[src/rtl/usb_buf_pkg.sv]
`default_nettype none
// ============================================================================
// Module      : usb_buf_pkg
// Description : Shared constants and status type for the USB endpoint buffer
//               and the AHB-lite status register that reports on it.
// Revision    : 1.0 - initial packet-aware buffer release
// ============================================================================
package usb_buf_pkg;

   localparam int BUF_DATA_W = 8;
   localparam int BUF_DEPTH  = 64;
   localparam int BUF_AFULL  = 56;

   // Bit order matches the AHB status register layout, MSB first.
   typedef struct packed {
      logic empty;
      logic full;
      logic almost_full;
      logic overflow;
      logic underflow;
   } buf_status_t;

endpackage : usb_buf_pkg
`default_nettype wire

[src/rtl/packet_fifo_mem.sv]
`default_nettype none
// ============================================================================
// Module      : packet_fifo_mem
// Description : DEPTH x DATA_W register array, one synchronous write port and
//               one asynchronous (show-ahead) read port. Contents not reset.
// Revision    : 1.0 - initial packet-aware buffer release
// ============================================================================
module packet_fifo_mem #(
   parameter int DATA_W = 8,
   parameter int DEPTH  = 64,
   parameter int AW     = $clog2(DEPTH)
) (
   input  logic              clk,
   input  logic              we,
   input  logic [AW-1:0]     waddr,
   input  logic [DATA_W-1:0] wdata,
   input  logic [AW-1:0]     raddr,
   output logic [DATA_W-1:0] rdata
);

   logic [DATA_W-1:0] r_mem [DEPTH];

   // Store one word per accepted write.
   always_ff @(posedge clk) begin
      if (we) begin
         r_mem[waddr] <= wdata;
      end
   end

   assign rdata = r_mem[raddr];

endmodule : packet_fifo_mem
`default_nettype wire

[src/rtl/packet_fifo_buffer.sv]
`default_nettype none
// ============================================================================
// Module      : packet_fifo_buffer
// Description : Synchronous FIFO with packet commit/discard. Words written
//               by the receive side stay hidden behind cmt_ptr until commit;
//               discard rewinds the write pointer to the last commit point.
// Revision    : 1.0 - initial packet-aware buffer release
// ============================================================================
module packet_fifo_buffer
   import usb_buf_pkg::*;
#(
   parameter int DATA_W       = BUF_DATA_W,
   parameter int DEPTH        = BUF_DEPTH,
   parameter int AFULL_THRESH = BUF_AFULL
) (
   input  logic                     clk,
   input  logic                     rst,
   input  logic                     wr_en,
   input  logic [DATA_W-1:0]        wr_data,
   input  logic                     commit,
   input  logic                     discard,
   input  logic                     rd_en,
   output logic [DATA_W-1:0]        rd_data,
   input  logic                     flush,
   input  logic                     clear,
   output logic [$clog2(DEPTH):0]   occupancy,
   output logic [$clog2(DEPTH):0]   pending,
   output logic                     empty,
   output logic                     full,
   output logic                     almost_full,
   output logic                     overflow,
   output logic                     underflow
);

   // Pointers carry one extra MSB so a full buffer is distinguishable from
   // an empty one; all arithmetic wraps modulo 2^PW.
   localparam int AW = $clog2(DEPTH);
   localparam int PW = AW + 1;
   localparam logic [PW-1:0] c_PTR_ONE  = PW'(1);
   localparam logic [PW-1:0] c_FILL_MAX = PW'(DEPTH);
   localparam logic [PW-1:0] c_FILL_AF  = PW'(AFULL_THRESH);

   logic [PW-1:0]     r_rd_ptr;
   logic [PW-1:0]     r_cmt_ptr;
   logic [PW-1:0]     r_wr_ptr;
   logic              r_overflow;
   logic              r_underflow;

   logic [PW-1:0]     w_occ;
   logic [PW-1:0]     w_pend;
   logic [PW-1:0]     w_fill;
   logic              w_empty;
   logic              w_full;
   logic              w_idle;
   logic              w_wr_accept;
   logic              w_rd_accept;
   logic [PW-1:0]     w_wr_next;
   logic [DATA_W-1:0] w_mem_rdata;
   buf_status_t       w_status;

   assign w_occ   = r_cmt_ptr - r_rd_ptr;
   assign w_pend  = r_wr_ptr - r_cmt_ptr;
   assign w_fill  = w_occ + w_pend;
   assign w_empty = (w_occ == '0);
   // Full looks only at registered state; a same-cycle pop frees nothing.
   assign w_full  = (w_fill == c_FILL_MAX);

   // clear/flush swallow every other request issued in the same cycle.
   assign w_idle      = clear | flush;
   // A discarded write never reaches memory and raises no overflow.
   assign w_wr_accept = wr_en & ~w_full & ~w_idle & ~discard;
   assign w_rd_accept = rd_en & ~w_empty & ~w_idle;
   assign w_wr_next   = w_wr_accept ? (r_wr_ptr + c_PTR_ONE) : r_wr_ptr;

   // Pointer and sticky-flag update: rst > clear > flush > normal operation.
   always_ff @(posedge clk) begin
      if (rst || clear) begin
         r_rd_ptr    <= '0;
         r_cmt_ptr   <= '0;
         r_wr_ptr    <= '0;
         r_overflow  <= 1'b0;
         r_underflow <= 1'b0;
      end else if (flush) begin
         r_rd_ptr    <= '0;
         r_cmt_ptr   <= '0;
         r_wr_ptr    <= '0;
      end else begin
         if (discard) begin
            r_wr_ptr <= r_cmt_ptr;
         end else begin
            r_wr_ptr <= w_wr_next;
            if (commit) begin
               r_cmt_ptr <= w_wr_next;
            end
         end
         if (w_rd_accept) begin
            r_rd_ptr <= r_rd_ptr + c_PTR_ONE;
         end
         if (wr_en && w_full && !discard) begin
            r_overflow <= 1'b1;
         end
         if (rd_en && w_empty) begin
            r_underflow <= 1'b1;
         end
      end
   end

   packet_fifo_mem #(
      .DATA_W (DATA_W),
      .DEPTH  (DEPTH),
      .AW     (AW)
   ) u_mem (
      .clk    (clk),
      .we     (w_wr_accept),
      .waddr  (r_wr_ptr[AW-1:0]),
      .wdata  (wr_data),
      .raddr  (r_rd_ptr[AW-1:0]),
      .rdata  (w_mem_rdata)
   );

   assign w_status.empty       = w_empty;
   assign w_status.full        = w_full;
   assign w_status.almost_full = (w_fill >= c_FILL_AF);
   assign w_status.overflow    = r_overflow;
   assign w_status.underflow   = r_underflow;

   // Uninitialised memory must never leak out while nothing is committed.
   assign rd_data     = w_empty ? '0 : w_mem_rdata;
   assign occupancy   = w_occ;
   assign pending     = w_pend;
   assign empty       = w_status.empty;
   assign full        = w_status.full;
   assign almost_full = w_status.almost_full;
   assign overflow    = w_status.overflow;
   assign underflow   = w_status.underflow;

endmodule : packet_fifo_buffer
`default_nettype wire

[config.mk]
export PLATFORM = asap7
export DESIGN_NAME = packet_fifo_buffer
export DESIGN_NICKNAME = d
export VERILOG_FILES = /design/src/rtl/usb_buf_pkg.sv /design/src/rtl/packet_fifo_mem.sv /design/src/rtl/packet_fifo_buffer.sv
export SDC_FILE = /design/constraint.sdc
export NUM_CORES = 1
export LEC_CHECK = 0
export ABC_AREA = 1
export BUFFER_PORTS_ARGS = -buffer_cell BUFx2_ASAP7_75t_R
export CAP_MARGIN = 20
export CORE_AREA = 1 1 29 32
export CORNER = BC
export DETAILED_ROUTE_END_ITERATION = 10
export DIE_AREA = 0 0 30 33
export PLACE_DENSITY = 0.93
export SKIP_LAST_GASP = 1
export SYNTH_ARGS = -nofsm -noshare
export SYNTH_HDL_FRONTEND = slang
export SYNTH_SLANG_ARGS = --single-unit
export TNS_END_PERCENT = 10
[constraint.sdc]
# times in ps, capacitances in fF
create_clock -name clk -period 1160 [get_ports clk]
set_input_delay 232 -clock clk [delete_from_list [all_inputs] [get_ports clk]]
set_output_delay 232 -clock clk [all_outputs]
set_load 1 [all_outputs]
[asap7_excerpts/config.mk]
# Excerpt of asap7/config.mk
# The design's config.mk overrides what is set with ?=.
export DONT_USE_CELLS          = *x1p*_ASAP7* *xp*_ASAP7*
export DONT_USE_CELLS          += SDF* ICG*
export IO_PLACER_H             ?= M4
export IO_PLACER_V             ?= M5
export MIN_ROUTING_LAYER       ?= M2
export MIN_CLK_ROUTING_LAYER   ?= M4
export MAX_ROUTING_LAYER       ?= M7
[asap7_excerpts/tech.lef]
# Excerpt of asap7/lef/asap7_tech_1x_201209.lef
LAYER M1
  TYPE ROUTING ;
  DIRECTION VERTICAL ;
  PITCH 0.036 ;
  WIDTH 0.018 ;
END M1
LAYER M2
  TYPE ROUTING ;
  DIRECTION HORIZONTAL ;
  WIDTH 0.018 ;
  PITCH 0.045 0.036 ;
END M2
LAYER M3
  TYPE ROUTING ;
  DIRECTION VERTICAL ;
  PITCH 0.036 ;
  WIDTH 0.018 ;
END M3
LAYER M4
  TYPE ROUTING ;
  DIRECTION HORIZONTAL ;
  PITCH 0.048 ;
  WIDTH 0.024 ;
END M4
LAYER M5
  TYPE ROUTING ;
  DIRECTION VERTICAL ;
  PITCH 0.048 ;
  WIDTH 0.024 ;
END M5
LAYER M6
  TYPE ROUTING ;
  DIRECTION HORIZONTAL ;
  PITCH 0.064 ;
  WIDTH 0.032 ;
END M6
LAYER M7
  TYPE ROUTING ;
  DIRECTION VERTICAL ;
  PITCH 0.064 ;
  WIDTH 0.032 ;
  TYPE ROUTING ;
  DIRECTION VERTICAL ;
END M7
# Excerpt of asap7/lef/asap7sc7p5t_28_R_1x_220121a.lef
SITE asap7sc7p5t
  CLASS CORE ;
  SIZE 0.054 BY 0.270 ;
END asap7sc7p5t
[asap7_excerpts/setRC.tcl]
# Excerpt of asap7/setRC.tcl
# Resistance in kohm and capacitance in fF, per um of wire. Final timing uses extracted values instead.
set_layer_rc -layer M2 -resistance 4.62311E-02 -capacitance 1.84542E-01
set_layer_rc -layer M3 -resistance 3.63251E-02 -capacitance 1.53955E-01
set_layer_rc -layer M4 -resistance 2.03083E-02 -capacitance 1.89434E-01
set_layer_rc -layer M5 -resistance 1.93005E-02 -capacitance 1.71593E-01
set_layer_rc -layer M6 -resistance 1.18619E-02 -capacitance 1.76146E-01
set_layer_rc -layer M7 -resistance 1.25311E-02 -capacitance 1.47030E-01
set_wire_rc -signal -resistance 3.23151E-02 -capacitance 1.73323E-01
set_wire_rc -clock -resistance 5.13971E-02 -capacitance 1.44549E-01
[asap7_excerpts/cells.lib]
/* Parts of the Liberty data used for synthesis and timing (excerpt, values as in the source).
   Cells: for some kinds of gate, the type with the most instances after synthesis of the first run.
   It also covers part of the worst setup path after synthesis of the first run. Delay tables are
   given for some arcs of that path. The other tables are samples, cut to their first index points.
   Units and nominal conditions, the same in each file, are given once. Other cells, attributes and
   tables are omitted. */
/* asap7/lib/NLDM/asap7sc7p5t_AO_RVT_FF_nldm_211120.lib.gz */
library (asap7sc7p5t_AO_RVT_FF_nldm_211120) {
  delay_model : table_lookup;
  capacitive_load_unit (1,ff);
  leakage_power_unit : "1pW";
  time_unit : "1ps";
  voltage_unit : "1V";
  nom_temperature : 0;
  nom_voltage : 0.77;
  operating_conditions (PVT_0P77V_0C) {
    process : 1;
    temperature : 0;
    voltage : 0.77;
  }
  cell (AO21x1_ASAP7_75t_R) {
    area : 0.08748;
    leakage_power () {
      value : 82.0151;
    }
    pin (Y) {
      direction : output;
      function : "(A1 * A2) + (B)";
    }
    pin (A1) {
      direction : input;
      capacitance : 0.620008;
      rise_capacitance : 0.620008;
      fall_capacitance : 0.611597;
    }
    pin (A2) {
      direction : input;
      capacitance : 0.634173;
      rise_capacitance : 0.634173;
      fall_capacitance : 0.634001;
    }
    pin (B) {
      direction : input;
      capacitance : 0.634463;
      rise_capacitance : 0.626818;
      fall_capacitance : 0.634463;
    }
  }
}
/* asap7/lib/NLDM/asap7sc7p5t_INVBUF_RVT_FF_nldm_220122.lib.gz */
library (asap7sc7p5t_INVBUF_RVT_FF_nldm_211120) {
  lu_table_template (delay_template_7x7_x1) {
    variable_1 : input_net_transition;
    variable_2 : total_output_net_capacitance;
  }
  cell (BUFx2_ASAP7_75t_R) {
    area : 0.0729;
    pin (Y) {
      direction : output;
      function : "A";
      timing () {
        related_pin : "A";
        timing_sense : positive_unate;
        timing_type : combinational;
        cell_fall (delay_template_7x7_x1) {
          index_1 ("5, 10, 20, 40, 80, 160, 320");
          index_2 ("1.44, 2.88, 5.76, 11.52, 23.04, 46.08, 92.16");
          values ( \
            "13.3951, 15.6055, 19.421, 26.363, 39.8217, 66.6058, 120.096", \
            "15.033, 17.2451, 21.0313, 27.9712, 41.4448, 68.2199, 121.71", \
            "18.1586, 20.3794, 24.1683, 31.066, 44.5322, 71.325, 124.821", \
            "22.9131, 25.2633, 29.1814, 36.1697, 49.6531, 76.4239, 129.922", \
            "29.5341, 32.0679, 36.0939, 43.2757, 56.7233, 83.4518, 136.725", \
            "38.7051, 41.5085, 45.8997, 53.2235, 66.7106, 93.3994, 146.873", \
            "51.8613, 55.0698, 59.9474, 67.7138, 81.4166, 108.192, 161.789" \
          );
        }
      }
    }
    pin (A) {
      direction : input;
      capacitance : 0.577042;
      rise_capacitance : 0.577042;
      fall_capacitance : 0.576706;
    }
  }
  cell (INVx1_ASAP7_75t_R) {
    area : 0.04374;
    leakage_power () {
      value : 32.6162;
    }
    pin (Y) {
      direction : output;
      function : "!A";
      timing () {
        related_pin : "A";
        timing_sense : negative_unate;
        timing_type : combinational;
        cell_fall (delay_template_7x7_x1) {
          index_1 ("5, 10, 20, 40, 80, 160, 320");
          index_2 ("0.72, 1.44, 2.88, 5.76, 11.52, 23.04, 46.08");
          values ( \
            "4.69356, 6.37879, 9.72935, 16.3992, 29.7051, 56.2699, 109.458", \
            "5.91043, 7.93671, 11.3697, 17.9746, 31.2557, 57.8164, 110.967", \
            "7.4414, 10.1602, 14.3589, 21.2492, 34.4354, 61.0358, 114.182", \
            "9.35102, 13.0167, 18.6943, 27.2499, 40.9069, 67.4718, 120.526", \
            "11.6061, 16.525, 24.021, 35.6269, 53.035, 80.1167, 133.667", \
            "14.0438, 20.6049, 30.6629, 45.8437, 69.4384, 104.651, 159.314", \
            "15.9662, 24.7547, 38.2493, 58.9832, 90.5531, 137.12, 207.424" \
          );
        }
      }
    }
    pin (A) {
      direction : input;
      capacitance : 0.683716;
      rise_capacitance : 0.683678;
      fall_capacitance : 0.683716;
    }
  }
}
/* asap7/lib/NLDM/asap7sc7p5t_OA_RVT_FF_nldm_211120.lib.gz */
library (asap7sc7p5t_OA_RVT_FF_nldm_211120) {
  power_lut_template (power_template_7x7_x1) {
    variable_1 : input_transition_time;
    variable_2 : total_output_net_capacitance;
  }
  cell (OAI21x1_ASAP7_75t_R) {
    area : 0.11664;
    leakage_power () {
      value : 91.5746;
    }
    pin (Y) {
      direction : output;
      function : "(!A1 * !A2) + (!B)";
      internal_power () {
        related_pin : "B";
        when : "(!A1 * A2)";
        rise_power (power_template_7x7_x1) {
          index_1 ("5, 10, 20");
          index_2 ("0.72, 1.44");
          values ( \
            "0.448331, 0.457", \
            "0.437945, 0.443176", \
            "0.438069, 0.442039" \
          );
        }
      }
    }
    pin (A1) {
      direction : input;
      capacitance : 1.23921;
      rise_capacitance : 1.23921;
      fall_capacitance : 1.22492;
    }
    pin (A2) {
      direction : input;
      capacitance : 1.07892;
      rise_capacitance : 1.07761;
      fall_capacitance : 1.07892;
    }
    pin (B) {
      direction : input;
      capacitance : 1.37889;
      rise_capacitance : 1.37827;
      fall_capacitance : 1.37889;
    }
  }
}
/* asap7/lib/NLDM/asap7sc7p5t_SIMPLE_RVT_FF_nldm_211120.lib.gz */
library (asap7sc7p5t_SIMPLE_RVT_FF_nldm_250407) {
  cell (NAND2x1_ASAP7_75t_R) {
    area : 0.08748;
    cell_leakage_power : 73.0228;
    leakage_power () {
      value : 73.0228;
    }
    pin (Y) {
      direction : output;
      function : "(!A) + (!B)";
    }
    pin (A) {
      direction : input;
      capacitance : 1.07898;
      rise_capacitance : 1.07898;
      fall_capacitance : 1.04531;
    }
    pin (B) {
      direction : input;
      capacitance : 1.08055;
      rise_capacitance : 1.07894;
      fall_capacitance : 1.08055;
    }
  }
}
/* asap7/lib/NLDM/asap7sc7p5t_SEQ_RVT_FF_nldm_220123.lib */
library (asap7sc7p5t_SEQ_RVT_FF_nldm_220123) {
  power_lut_template (passive_power_template_7x1) {
    variable_1 : input_transition_time;
  }
  cell (DFFHQNx1_ASAP7_75t_R) {
    area : 0.2916;
    leakage_power () {
      value : 150.698;
    }
    pin (QN) {
      direction : output;
      function : "IQN";
    }
    pin (CLK) {
      direction : input;
      capacitance : 0.52201;
      rise_capacitance : 0.517449;
      fall_capacitance : 0.52201;
      internal_power () {
        when : "(!D * !QN)";
        fall_power (passive_power_template_7x1) {
          index_1 ("5, 10");
          values ( \
            "0.729938, 0.724046" \
          );
        }
      }
    }
    pin (D) {
      direction : input;
      capacitance : 0.62135;
      rise_capacitance : 0.62135;
      fall_capacitance : 0.619256;
    }
    ff (IQN,IQNN) {
      clocked_on : "CLK";
      next_state : "!D";
    }
  }
}
Use of the excerpt's cells after synthesis of the first run
{"cell_type": "OAI21x1", "n": 597, "total_area_um2": 69.634}
{"cell_type": "INVx1", "n": 585, "total_area_um2": 25.588}
{"cell_type": "DFFHQNx1", "n": 541, "total_area_um2": 157.756}
{"cell_type": "NAND2x1", "n": 414, "total_area_um2": 36.217}
{"cell_type": "AO21x1", "n": 342, "total_area_um2": 29.918}
{"cell_type": "BUFx2", "n": 243, "total_area_um2": 17.715}
{"cell_type": "types not in the excerpt (33)", "n": 1404, "total_area_um2": 199.586}
{"cell_type": "total", "n": 4126, "total_area_um2": 536.413}

Cell delays on the worst setup path before layout of the first run
OpenSTA, ideal clock, no wires.
{"block": "synth_path_start", "path_type": "flip-flop to output port", "launch_clock_arrival_ps": 0.0}
{"cell_type": "DFFHQNx1", "arc": "CLK->QN", "edges": "rise->fall", "input_slew_ps": 0.0, "fanout": 1, "output_load_fF": 0.58, "cell_delay_ps": 30.0}
{"cell_type": "BUFx2", "arc": "A->Y", "edges": "fall->fall", "input_slew_ps": 12.0, "fanout": 9, "output_load_fF": 7.42, "cell_delay_ps": 23.7}
{"cell_type": "INVx1", "arc": "A->Y", "edges": "fall->rise", "input_slew_ps": 21.3, "fanout": 3, "output_load_fF": 2.41, "cell_delay_ps": 14.9}
{"cell_type": "NOR2x1", "arc": "B->Y", "edges": "rise->fall", "input_slew_ps": 19.2, "fanout": 1, "output_load_fF": 1.65, "cell_delay_ps": 11.8}
{"cell_type": "FAx1", "arc": "CI->SN", "edges": "fall->fall", "input_slew_ps": 19.3, "fanout": 3, "output_load_fF": 2.55, "cell_delay_ps": 53.6}
{"cell_type": "XOR2x2", "arc": "A->Y", "edges": "fall->rise", "input_slew_ps": 43.3, "fanout": 3, "output_load_fF": 2.98, "cell_delay_ps": 34.6}
{"cell_type": "AOI21x1", "arc": "A1->Y", "edges": "rise->fall", "input_slew_ps": 14.3, "fanout": 1, "output_load_fF": 1.65, "cell_delay_ps": 10.8}
{"cell_type": "FAx1", "arc": "CI->CON", "edges": "fall->rise", "input_slew_ps": 13.7, "fanout": 1, "output_load_fF": 0.68, "cell_delay_ps": 15.8}
{"cell_type": "INVx1", "arc": "A->Y", "edges": "rise->fall", "input_slew_ps": 26.0, "fanout": 1, "output_load_fF": 1.65, "cell_delay_ps": 11.7}
{"cell_type": "FAx1", "arc": "CI->CON", "edges": "fall->rise", "input_slew_ps": 14.2, "fanout": 4, "output_load_fF": 4.53, "cell_delay_ps": 36.3}
{"cell_type": "INVx1", "arc": "A->Y", "edges": "rise->fall", "input_slew_ps": 66.3, "fanout": 2, "output_load_fF": 3.03, "cell_delay_ps": 22.7}
{"cell_type": "FAx1", "arc": "CI->SN", "edges": "fall->fall", "input_slew_ps": 28.8, "fanout": 2, "output_load_fF": 2.03, "cell_delay_ps": 49.9}
{"cell_type": "NOR3x1", "arc": "A->Y", "edges": "fall->rise", "input_slew_ps": 38.1, "fanout": 1, "output_load_fF": 0.58, "cell_delay_ps": 10.9}
{"cell_type": "AND2x2", "arc": "B->Y", "edges": "rise->rise", "input_slew_ps": 15.7, "fanout": 1, "output_load_fF": 1.38, "cell_delay_ps": 17.4}
{"cell_type": "OAI21x1", "arc": "B->Y", "edges": "rise->fall", "input_slew_ps": 8.4, "fanout": 2, "output_load_fF": 1.92, "cell_delay_ps": 9.9}
{"cell_type": "AOI21x1", "arc": "B->Y", "edges": "fall->rise", "input_slew_ps": 14.5, "fanout": 1, "output_load_fF": 2.60, "cell_delay_ps": 15.4}
{"cell_type": "BUFx12f", "arc": "A->Y", "edges": "rise->rise", "input_slew_ps": 21.6, "fanout": 7, "output_load_fF": 18.54, "cell_delay_ps": 19.9}
{"cell_type": "BUFx12f", "arc": "A->Y", "edges": "rise->rise", "input_slew_ps": 14.8, "fanout": 10, "output_load_fF": 16.09, "cell_delay_ps": 17.6}
{"cell_type": "BUFx2", "arc": "A->Y", "edges": "rise->rise", "input_slew_ps": 13.2, "fanout": 10, "output_load_fF": 7.33, "cell_delay_ps": 23.8}
{"block": "synth_path_end", "t_arrival_ps": 430.7, "required_time_ps": 928.0, "slack_ps": 497.3}

==> metrics, run 1 <==
status=finished with violations; violations in the final reports=max-slew violations; top fanout value on the critical path=120; kind of path behind the tightest hold check=reg2reg; leakage dissipation=362 nW; post-CTS resize count=0; Slew @ Worst Pin=333 ps; post-detailed-placement half-perimeter wirelength=6300 um; vias after detailed routing=34400; gr ovfl total=0; CTS buffer count=28; Final ANT Viol Nets=0; PwrDens=2600 nW/um^2; Warnings, synthesis=1; number of top-level design ports=43; post-place instance area=522 sq um; #FFs+latches synth=541; Hold Fails Final Rpt=0; Placeable Area=861 sq um; number of I/O port buffers=42; wire length of the first global-routing pass=16800 um; # DRC=0; die area=990 sq um; synthesized area=536 sq um; minimum clock period after layout=830 ps; kind of start point of the critical path=flop; type of element capturing the critical path=output port; FMAX=1210 MHz; endpoints failing setup=0; setup total negative slack=0 ps; Max clock buf depth=3; required time of the critical path=928 ps; number of library cell types mapped by synthesis=39; maximum capacitance violations=0; Iteration-0 DRC Markers=700; share of the clock period used by the worst path after layout=0.715; part of the Yosys area used for sequential elements=0.294; multi-input combinational cell area=319 sq um; fraction of layout cells with a size suffix above 1=0.195; post-CTS clock slew at the launch and capture registers of the worst setup and hold paths=18 ps; initial core utilization=0.623; critical setup path kind=reg2out; Placement Rows=114; number of H-tree branching levels=1; setup repair after global routing missed its margin=no; Setup Skew=11.3 ps; global-route usage over all layers=0.130; post-synthesis net count=4149; post-synthesis instance total=4126; total number of nets in the final design=3898; average cell area after synthesis=0.130 sq um; total non-filler cell area in the finished layout=534 sq um; post-DR wirelength/cell=2.58 um; maximum vdd drop=1690 uV; Antenna Diode Count=0; number of clock sinks=541; Slew Viols, Final=30; number of optimization iterations in the first detailed-route pass=6; drt via density=8.23; Die X-Extent=30 um; clock latency at the later pin of the worst-skew pair=80 ps; height of the die=33 um; register area=158 sq um; number of buffers inserted for hold repair after clock tree synthesis=0; relative slew slack=-0.0394; Post-CTS Setup Bufs=0; clock tree from TritonCTS=done; RD Place Congestion=0.573; layout overhead on the synthesized area=-0.462%; reg-to-reg setup timing slack=400 ps; Hold Slack=36.9 ps; utilization after layout=0.620; Filler Cells Inserted=3642; data arrival time of the critical path=598 ps; final wirelength=10800 um; largest net degree at the start of global routing=121; clock root buffer=BUFx8_ASAP7_75t_R; number of global-route vias before repair=31200
[critical path, stage by stage, from the launching register on]
cell and delay (ps):
DFFHQNx3_ASAP7_75t_R 82, BUFx3_ASAP7_75t_R 47, BUFx6f_ASAP7_75t_R 39, BUFx3_ASAP7_75t_R 68, OA21x2_ASAP7_75t_R 42, AO21x1_ASAP7_75t_R 17
OA21x2_ASAP7_75t_R 17, OA21x2_ASAP7_75t_R 16, OAI21x1_ASAP7_75t_R 13, OA21x2_ASAP7_75t_R 21, AOI211x1_ASAP7_75t_R 18, BUFx2_ASAP7_75t_R 24
[where the power goes]
| group | switching (mW) | internal (mW) | leakage [nW] |
|---|---|---|---|
| clock network | 0.253 | 0.284 | 11.6 |
| registers | 0.00335 | 0.714 | 89.4 |
| logic | 0.0883 | 0.0452 | 261 |
| total | 0.344 | 1.04 | 362 |
[per-layer routing]
layer / track usage / wire, um / vias up
M1: - / - / 12700
M2: 0.304 / 3440 / 19000
M3: 0.287 / 5720 / 2563
M4: 0.0192 / 1420 / 179
M5: 0.0178 / 209 / 2
M6: 0 / 1 / 0
M7: 0 / 0 / -
[sequential cells by signal, indices dropped and copies added, names as in the netlist, named ones only]
name and count:
underflow 1, r_wr_ptr 7, u_mem.r_mem 512, r_rd_ptr 7
overflow 1, r_cmt_ptr 7
[cells by family after synthesis]
family	synth area share
fa+ha+maj	0.00266
simple gates	0.335
flops	0.294
buf+inv	0.114
xor+xnor	0.00935
compound gates	0.246
[final timing paths]
kind	start	cells after the start	end
hold / removal	overflow	1	overflow
hold reg to reg	overflow	1	overflow
setup reg to reg	r_wr_ptr[0]	19	u_mem.r_mem[5][1]
setup / recovery	flop	11	rd_data[0]
[through the flow]
stage          setup slack, ps  cells  power (mW)
2_1_floorplan              497   4126       0.864
4_1_cts                    358   4179        1.39
5_1_grt                    328   4180        1.41
6_report                   330   4180        1.39
3_5_place_dp               424   4130       0.875
3_3_place_gp               364   4126       0.873
[cells in the final DEF (no fill, tap or decap), types with 48 or more instances in the layout]
cell type,instances
OAI21x1_ASAP7_75t_R,597
INVx1_ASAP7_75t_R,574
DFFHQNx1_ASAP7_75t_R,538
NAND2x1_ASAP7_75t_R,414
NAND3x1_ASAP7_75t_R,389
AO21x1_ASAP7_75t_R,342
OA21x2_ASAP7_75t_R,265
NOR2x1_ASAP7_75t_R,149
NAND3x2_ASAP7_75t_R,128
NAND2x2_ASAP7_75t_R,123
AND3x1_ASAP7_75t_R,65
BUFx3_ASAP7_75t_R,48
[cells in the mapped netlist (all sizes together)]
master  instances  area share
NAND3         517        0.19
BUF           384       0.064
AOI21          37      0.0080
AND2           13      0.0021
OA22            1     0.00027
OAI21         597        0.13
FA              7      0.0027
NOR2          155       0.026
DFFHQN        541        0.29
OR3             1     0.00016
AOI211          2     0.00065
XNOR2           9      0.0027
OR4             8      0.0015
INV           598       0.049
NOR3           15      0.0062
AO21          342       0.056
NAND2         537        0.10
AND3           71       0.012
OA21          265       0.050
AND4            1     0.00019
XOR2           22      0.0066
AOI22           2     0.00054
OA211           1     0.00022
[area by class of cell]
class                           instances  area share
Timing Repair Buffer                  103      0.0198
Sequential cell                       541       0.296
Clock inverter                          1    0.000191
Multi-Input combinational cell       2603       0.597
Clock buffer                           48      0.0222
Tap cell                              286      0.0156
Inverter                              598      0.0499
(Power assumes the default switching activity.)
==> run 2, diff against run 1 <==
Clock period 1160 ps to 780 ps, I/O delays scaled along.
==> run 2 against run 1 <==
Compared with the run above:
- the run still ends with max-slew violations unresolved
- final cell count increased by 0.84%
- flip-flop and latch count unchanged
- utilization increased by 0.67 points
- global-route usage increased by 0.41 points
- clock power increased by 58%
- sequential share of layout area decreased by 0.31 points
- clock skew increased by 2.0 ps
- die area unchanged
- first-iteration DRC count decreased by 6.4%
==> metrics, run 2 (synthesis results as in run 1) <==
post-DR wirelength/cell=2.63 um (+1.7%); critical setup path kind=reg2out; number of optimization iterations in the first detailed-route pass=7 (+1); FMAX=1430 MHz; setup total negative slack=0 ps (unchanged); M4 Wirelength=1500 um (+5.7%); Die X-Extent=30 um (unchanged); Final ANT Viol Nets=0 (unchanged); clock tree from TritonCTS=done; setup repair after global routing missed its margin=no; top library cells by usage in the layout, fill and taps aside=597 x OAI21x1_ASAP7_75t_R, 574 x INVx1_ASAP7_75t_R, 538 x DFFHQNx1_ASAP7_75t_R, 414 x NAND2x1_ASAP7_75t_R, 389 x NAND3x1_ASAP7_75t_R; drt via density=8.20 (-0.26%); Hold Fails Final Rpt=0 (unchanged); maximum capacitance violations=0 (unchanged); Placement Rows=114 (unchanged); maximum vdd drop=2350 uV (+39%); list of cells traversed by the critical path=INVx1, NOR2x1, FAx1, INVx1, FAx1, INVx1, FAx1, INVx1, FAx1, INVx1, FAx1, NOR3x1, AND2x2, OAI21x1, AOI21x1, BUFx3, BUFx2; wire length of the first global-routing pass=17200 um (+2.5%); vias after detailed routing=34600 (+0.58%); number of buffers inserted for hold repair after clock tree synthesis=0 (unchanged); kind of path behind the tightest hold check=reg2reg; CTS buffer count=29 (+3.6%); Slew Viols, Final=88 (+190%); register bank with the most flops=u_mem.r_mem; number of placed cells counting well taps=4161 (+0.75%); largest net degree at the start of global routing=125 (+3.3%); highest routing layer actually used=M6; Slew @ Worst Pin=419 ps (+86.7 ps); violations in the final reports=max-slew violations; commonest non-fill, non-tap cell in the layout=OAI21x1_ASAP7_75t_R; fraction of layout cells with a size suffix above 1=0.202 (+0.00717); clock latency at the later pin of the worst-skew pair=81 ps (about the same); endpoints failing setup=0 (unchanged); Filler Cells Inserted=3589 (-1.5%); final non-filler cell total=4215 (+0.84%); Crit path largest cell delay=61 ps (-20 ps); relative slew slack=-0.310 (-0.271); global-route usage over all layers=0.134 (+0.00409); data arrival time of the critical path=544 ps (-54 ps); Setup Skew=13.4 ps (+2.02 ps); post-place instance area=526 sq um (+0.84%); max reg flops=512 (unchanged); RD Place Congestion=0.590 (+3.0%); top fanout value on the critical path=25 (-79%); slowest library cell on the worst path=DFFHQNx1_ASAP7_75t_R; Antenna Diode Count=0 (unchanged); required time of the critical path=624 ps (-304 ps); total number of nets in the final design=3930 (+0.82%); share of the clock period used by the worst path after layout=0.897; Max clock buf depth=3 (unchanged); post-CTS clock slew at the launch and capture registers of the worst setup and hold paths=18 ps (about the same); total non-filler cell area in the finished layout=540 sq um (+1.1%); Iteration-0 DRC Markers=655 (-6.4%); Placeable Area=861 sq um (unchanged); kind of start point of the critical path=flop; height of the die=33 um (unchanged); final wirelength=11100 um (+2.6%); initial core utilization=0.623 (unchanged); number of H-tree branching levels=1 (unchanged); leakage dissipation=371 nW (+2.2%); clock root buffer=BUFx8_ASAP7_75t_R; length of routed wiring on M2=3460 um (+0.58%); die area=990 sq um (unchanged); # DRC=0 (unchanged); number of top-level design ports=43 (unchanged); number of I/O port buffers=42 (unchanged); Post-CTS Setup Bufs=0 (unchanged); number of global-route vias before repair=32000 (+2.8%); multi-input combinational cell area=319 sq um (unchanged); layout overhead on the synthesized area=0.609%; register area=158 sq um (unchanged); gr ovfl total=0 (unchanged); type of element capturing the critical path=output port; post-detailed-placement half-perimeter wirelength=6700 um (+6.5%); minimum clock period after layout=700 ps; status=finished with violations; wire length on M3=5880 um (+2.7%); PwrDens=3920 nW/um^2 (+51%); number of clock sinks=541 (unchanged); post-CTS resize count=0 (unchanged)
[run 2: cell types whose count changed in the layout (fill, tap and decap cells not counted), moves of 2 or more]
cell,before,now
BUFx6f_ASAP7_75t_R,16,38
BUFx3_ASAP7_75t_R,48,56
INVx3_ASAP7_75t_R,5,9
BUFx24_ASAP7_75t_R,0,3
BUFx4f_ASAP7_75t_R,7,4
BUFx2_ASAP7_75t_R,38,36
[run 2: path summary, 6_finish.rpt]
| path | start | end | slack, ps | cells after the start |
|---|---|---|---|---|
| setup / recovery | r_wr_ptr[0] | full | 80 | 17 |
| hold / removal | overflow | overflow | 38 | 1 |
| setup reg to reg | r_wr_ptr[0] | u_mem.r_mem[2][5] | 118 | 20 |
| hold reg to reg | overflow | overflow | 38 | 1 |
[run 2: through the flow]
stage	setup slack, ps	util	hold WS [ps]	total power, mW
after floorplan	193	-	35.2	1.28
after global placement	156	0.610	36.5	1.30
after detailed placement	146	0.611	37.6	1.30
after CTS	63.8	0.626	38.4	2.11
after global routing	51.4	0.627	38.9	2.15
final	80.2	0.627	38.0	2.11
[run 2: area by class of cell]
class,instances,share of cell area
multi-input cells,2603,0.590
flip-flops and latches,541,0.292
inverters,598,0.0494
repair buffers,134,0.0277
clock buffers,46,0.0231
well taps,286,0.0155
clock inverters,7,0.00154
[run 2: per-layer routing]
metal,up-vias,GRT usage
M7,-,0
M2,19200,0.308
M5,4,0.0194
M3,2537,0.299
M6,0,0
M4,165,0.0219
M1,12700,-
[run 2: power breakdown]
part,internal (mW),switching (mW)
logic,0.0692,0.132
clock network,0.458,0.388
registers,1.06,0.00507
total,1.59,0.525
[run 2: critical path, delay by kind of cell, from the launching register on]
family                     cells  cell delay [ps]
AOI/OAI and AO/OA              2               21
adders and majority gates      5              174
buffers and inverters          7              156
DFF                            1               61
and+or+nand+nor                3               44
==> run 3, diff against run 2 <==
Settings changed: ABC_AREA 1 to unset, CORE_AREA 1 1 29 32 to 1 1 25.5 28.1, DIE_AREA 0 0 30 33 to 0 0 26.5 29.1.
==> run 3 against run 2 <==
Compared with the run above:
- utilization decreased by 0.16 points
- the flow finishes with violations (max-slew violations, negative setup slack)
- total power decreased by 7.9%
- worst setup slack worse by 110 ps
- flip-flop and latch count unchanged
- maximum frequency down 14%
- critical path type unchanged
- first-iteration DRC count up 78%
- highest routed layer is now M5
- final cell count is 17% lower
- routed wire length shrank 19%
==> metrics, run 3 <==
status=finished with violations; violations in the final reports=max-slew violations, negative setup slack; endpoints failing setup=8 (+8); average cell area after synthesis=0.118 sq um (-9.1%); Max clock buf depth=3 (unchanged); number of global-route vias before repair=26200 (-18%); top cell type by total area after synthesis=DFFHQNx1_ASAP7_75t_R; post-synthesis instance total=3464 (-16%); # DRC=0 (unchanged); initial core utilization=0.620 (-0.00332); synthesized area=409 sq um (-24%); Crit path largest cell delay=94 ps (+32 ps); gr ovfl total=0 (unchanged); final wirelength=8990 um (-19%); share of the clock period used by the worst path after layout=1.04 (+0.144); beginning of the worst register-to-register path=r_wr_ptr[0]; M2 routing resource usage after global routing=0.329 (+0.0213); post-detailed-placement half-perimeter wirelength=5300 um (-21%); kind of path behind the tightest hold check=reg2reg; number of library cell types mapped by synthesis=44 (+13%); Slew @ Worst Pin=372 ps (-47.8 ps); fraction of registers with async set or reset after synthesis=0 (unchanged); Post-CTS Setup Bufs=0 (unchanged); RD Place Congestion=0.574 (-2.6%); list of cells traversed by the critical path=BUFx24, BUFx24, BUFx24, OA211x2, OR3x1, AND2x2, OA21x2, AO21x1, OA211x2, BUFx2; total power draw=1.95 mW (-7.9%); top library cells by usage in the layout, fill and taps aside=539 x DFFHQNx1_ASAP7_75t_R, 504 x INVx1_ASAP7_75t_R, 476 x AO21x1_ASAP7_75t_R, 277 x OA21x2_ASAP7_75t_R, 266 x AND3x1_ASAP7_75t_R; critical setup path kind=reg2out; maximum capacitance violations=0 (unchanged); Filler Cells Inserted=3157 (-12%); Placeable Area=660 sq um (-23%); commonest non-fill, non-tap cell in the layout=DFFHQNx1_ASAP7_75t_R; reg-to-reg setup timing slack=153 ps (+35 ps); GRT M3 Usage=0.280 (-0.0193); final critical-path setup slack=-32.3 ps (-112 ps); Most Used Layer, Global Route=M2; kind of start point of the critical path=flop; setup repair after global routing missed its margin=no; vias after detailed routing=30100 (-13%); depth of the worst register-to-register path=17 (-15%); fraction of layout cells with a size suffix above 1=0.234 (+0.0321); drt via density=8.60 (+4.8%); global-route usage over all layers=0.134 (-0.000281); Warnings, synthesis=1 (unchanged); maximum vdd drop=2360 uV (+0.72%); number of stages on the worst hold path=1 (unchanged); worst hold path startpoint=overflow; largest net degree at the start of global routing=341 (+170%); wire length of the first global-routing pass=13700 um (-20%); number of optimization iterations in the first detailed-route pass=6 (-1); Antenna Diode Count=0 (unchanged); Final ANT Viol Nets=0 (unchanged); total number of nets in the final design=3299 (-16%); relative slew slack=-0.161 (+0.149); number of clock sinks=541 (unchanged); layout overhead on the synthesized area=0.894%; commonest cells in the netlist=541 x DFFHQNx1_ASAP7_75t_R, 506 x INVx1_ASAP7_75t_R, 476 x AO21x1_ASAP7_75t_R; Hold EP=overflow; data arrival time of the critical path=656 ps (+112 ps); proportion of netlist area held by the largest area contributor=0.385 (+0.0913); number of I/O port buffers=42 (unchanged); required time of the critical path=624 ps (about the same); type of element capturing the critical path=output port; post-CTS resize count=0 (unchanged); number of placed cells counting well taps=3445 (-17%); Slew Viols, Final=67 (-24%); global routing M4 resource utilization=0.0234 (+0.00146); cell type with the highest occurrence count on the critical path=BUFx24_ASAP7_75t_R; post-CTS clock slew at the launch and capture registers of the worst setup and hold paths=18 ps (about the same); Crit Reg-Reg Endpoint=u_mem.r_mem[32][6]; number of H-tree branching levels=1 (unchanged); Primary FF master, synth=DFFHQNx1_ASAP7_75t_R; Critical path buffers and inverters=4 (-3); Hold Fails Final Rpt=0 (unchanged); Setup Skew=11.9 ps (-1.46 ps); CTS buffer count=27 (-6.9%); leakage dissipation=305 nW (-18%); #FFs+latches synth=541 (unchanged); clock latency at the later pin of the worst-skew pair=79 ps (-2 ps); number of buffers inserted for hold repair after clock tree synthesis=0 (unchanged); Placement Rows=100 (-12%); slowest library cell on the worst path=DFFHQNx3_ASAP7_75t_R; max reg flops=512 (unchanged); register area=158 sq um (about the same); post-DR wirelength/cell=2.57 um (-2.2%); multi-input combinational cell area=206 sq um (-35%); clock root buffer=BUFx8_ASAP7_75t_R; clock tree from TritonCTS=done; Die X-Extent=26.5 um (-12%); die area=771 sq um (-22%); FMAX=1230 MHz (-14%); main area contributors after synthesis=DFFHQNx1_ASAP7_75t_R 39%, AO21x1_ASAP7_75t_R 10%, OA21x2_ASAP7_75t_R 6.9%; minimum clock period after layout=812 ps (+112 ps); PwrDens=4710 nW/um^2 (+20%); final non-filler cell total=3496 (-17%); part of the Yosys area used for sequential elements=0.385 (+0.0913); register bank with the most flops=u_mem.r_mem; top fanout value on the critical path=141 (+460%); number of top-level design ports=43 (unchanged); most frequent cell after synthesis=DFFHQNx1_ASAP7_75t_R; post-synthesis net count=3487 (-16%); delay-heaviest family, CP=buffers and inverters; height of the die=29.1 um (-12%); Iteration-0 DRC Markers=1169 (+78%)
-- run 3: changes by cell type in the layout (fill, tap and decap cells not counted), sizes merged, moves of 56 or more --
cell   previous run  this run
AND3             71       266
NAND2           537       280
OAI21           597        39
BUF             180       124
NAND3           517         1
NOR2            155        46
INV             604       520
OR3               1       234
AO21            342       477
OA211             1       218
-- run 3: cell type report --
cell class | count | area share
inverters | 515 | 0.0550
multi-input cells | 2111 | 0.499
flip-flops and latches | 541 | 0.382
repair buffers | 80 | 0.0187
well taps | 200 | 0.0141
clock buffers | 44 | 0.0298
clock inverters | 5 | 0.00124
-- run 3: how the worst max path moves through the flow --
stage,startpoint,slack (ps),end,depth (start not counted)
floorplan,r_wr_ptr[0],224,full,17
detailed placement,r_wr_ptr[0],176,u_mem.r_mem[54][7],17
CTS,r_wr_ptr[0],89,full,16
global route,flop,37,rd_data[4],10
global placement,r_wr_ptr[0],186,full,16
finish,flop,-32,rd_data[4],10
-- run 3: metrics by stage --
| stage | hold slack [ps] | setup WS, ps | area, sq um | setup TNS [ps] | utilization |
|---|---|---|---|---|---|
| 5_1_grt | 38.9 | 37.0 | 413 | 0 | 0.625 |
| 4_1_cts | 37.1 | 89.2 | 412 | 0 | 0.624 |
| 6_report | 37.1 | -32.3 | 413 | -178 | 0.625 |
| 3_3_place_gp | 36.3 | 186 | 399 | 0 | 0.605 |
| 3_5_place_dp | 36.4 | 176 | 399 | 0 | 0.605 |
| 2_1_floorplan | 35.2 | 224 | 409 | 0 | - |
-- run 3: layer usage --
metal  routed length [um]  vias to the layer above
M1                      -                    11200
M2                   2910                    16000
M3                   4530                     2593
M4                   1380                      182
M5                    173                        0
M6                      0                        0
M7                      0                        -
-- run 3: report_power, final --
part | total, mW | leakage [nW] | internal, mW | switching (mW)
clock network | 0.830 | 12.6 | 0.453 | 0.377
registers | 1.05 | 87.0 | 1.05 | 0.00284
logic | 0.0648 | 206 | 0.0238 | 0.0408
-- run 3: kinds of logic after synthesis --
group           count (synthesis)  synth area share
flops                         541             0.385
buf+inv                       812             0.111
fa+ha+maj                      11           0.00477
xor+xnor                       24           0.00948
simple gates                  980             0.217
compound gates               1096             0.273
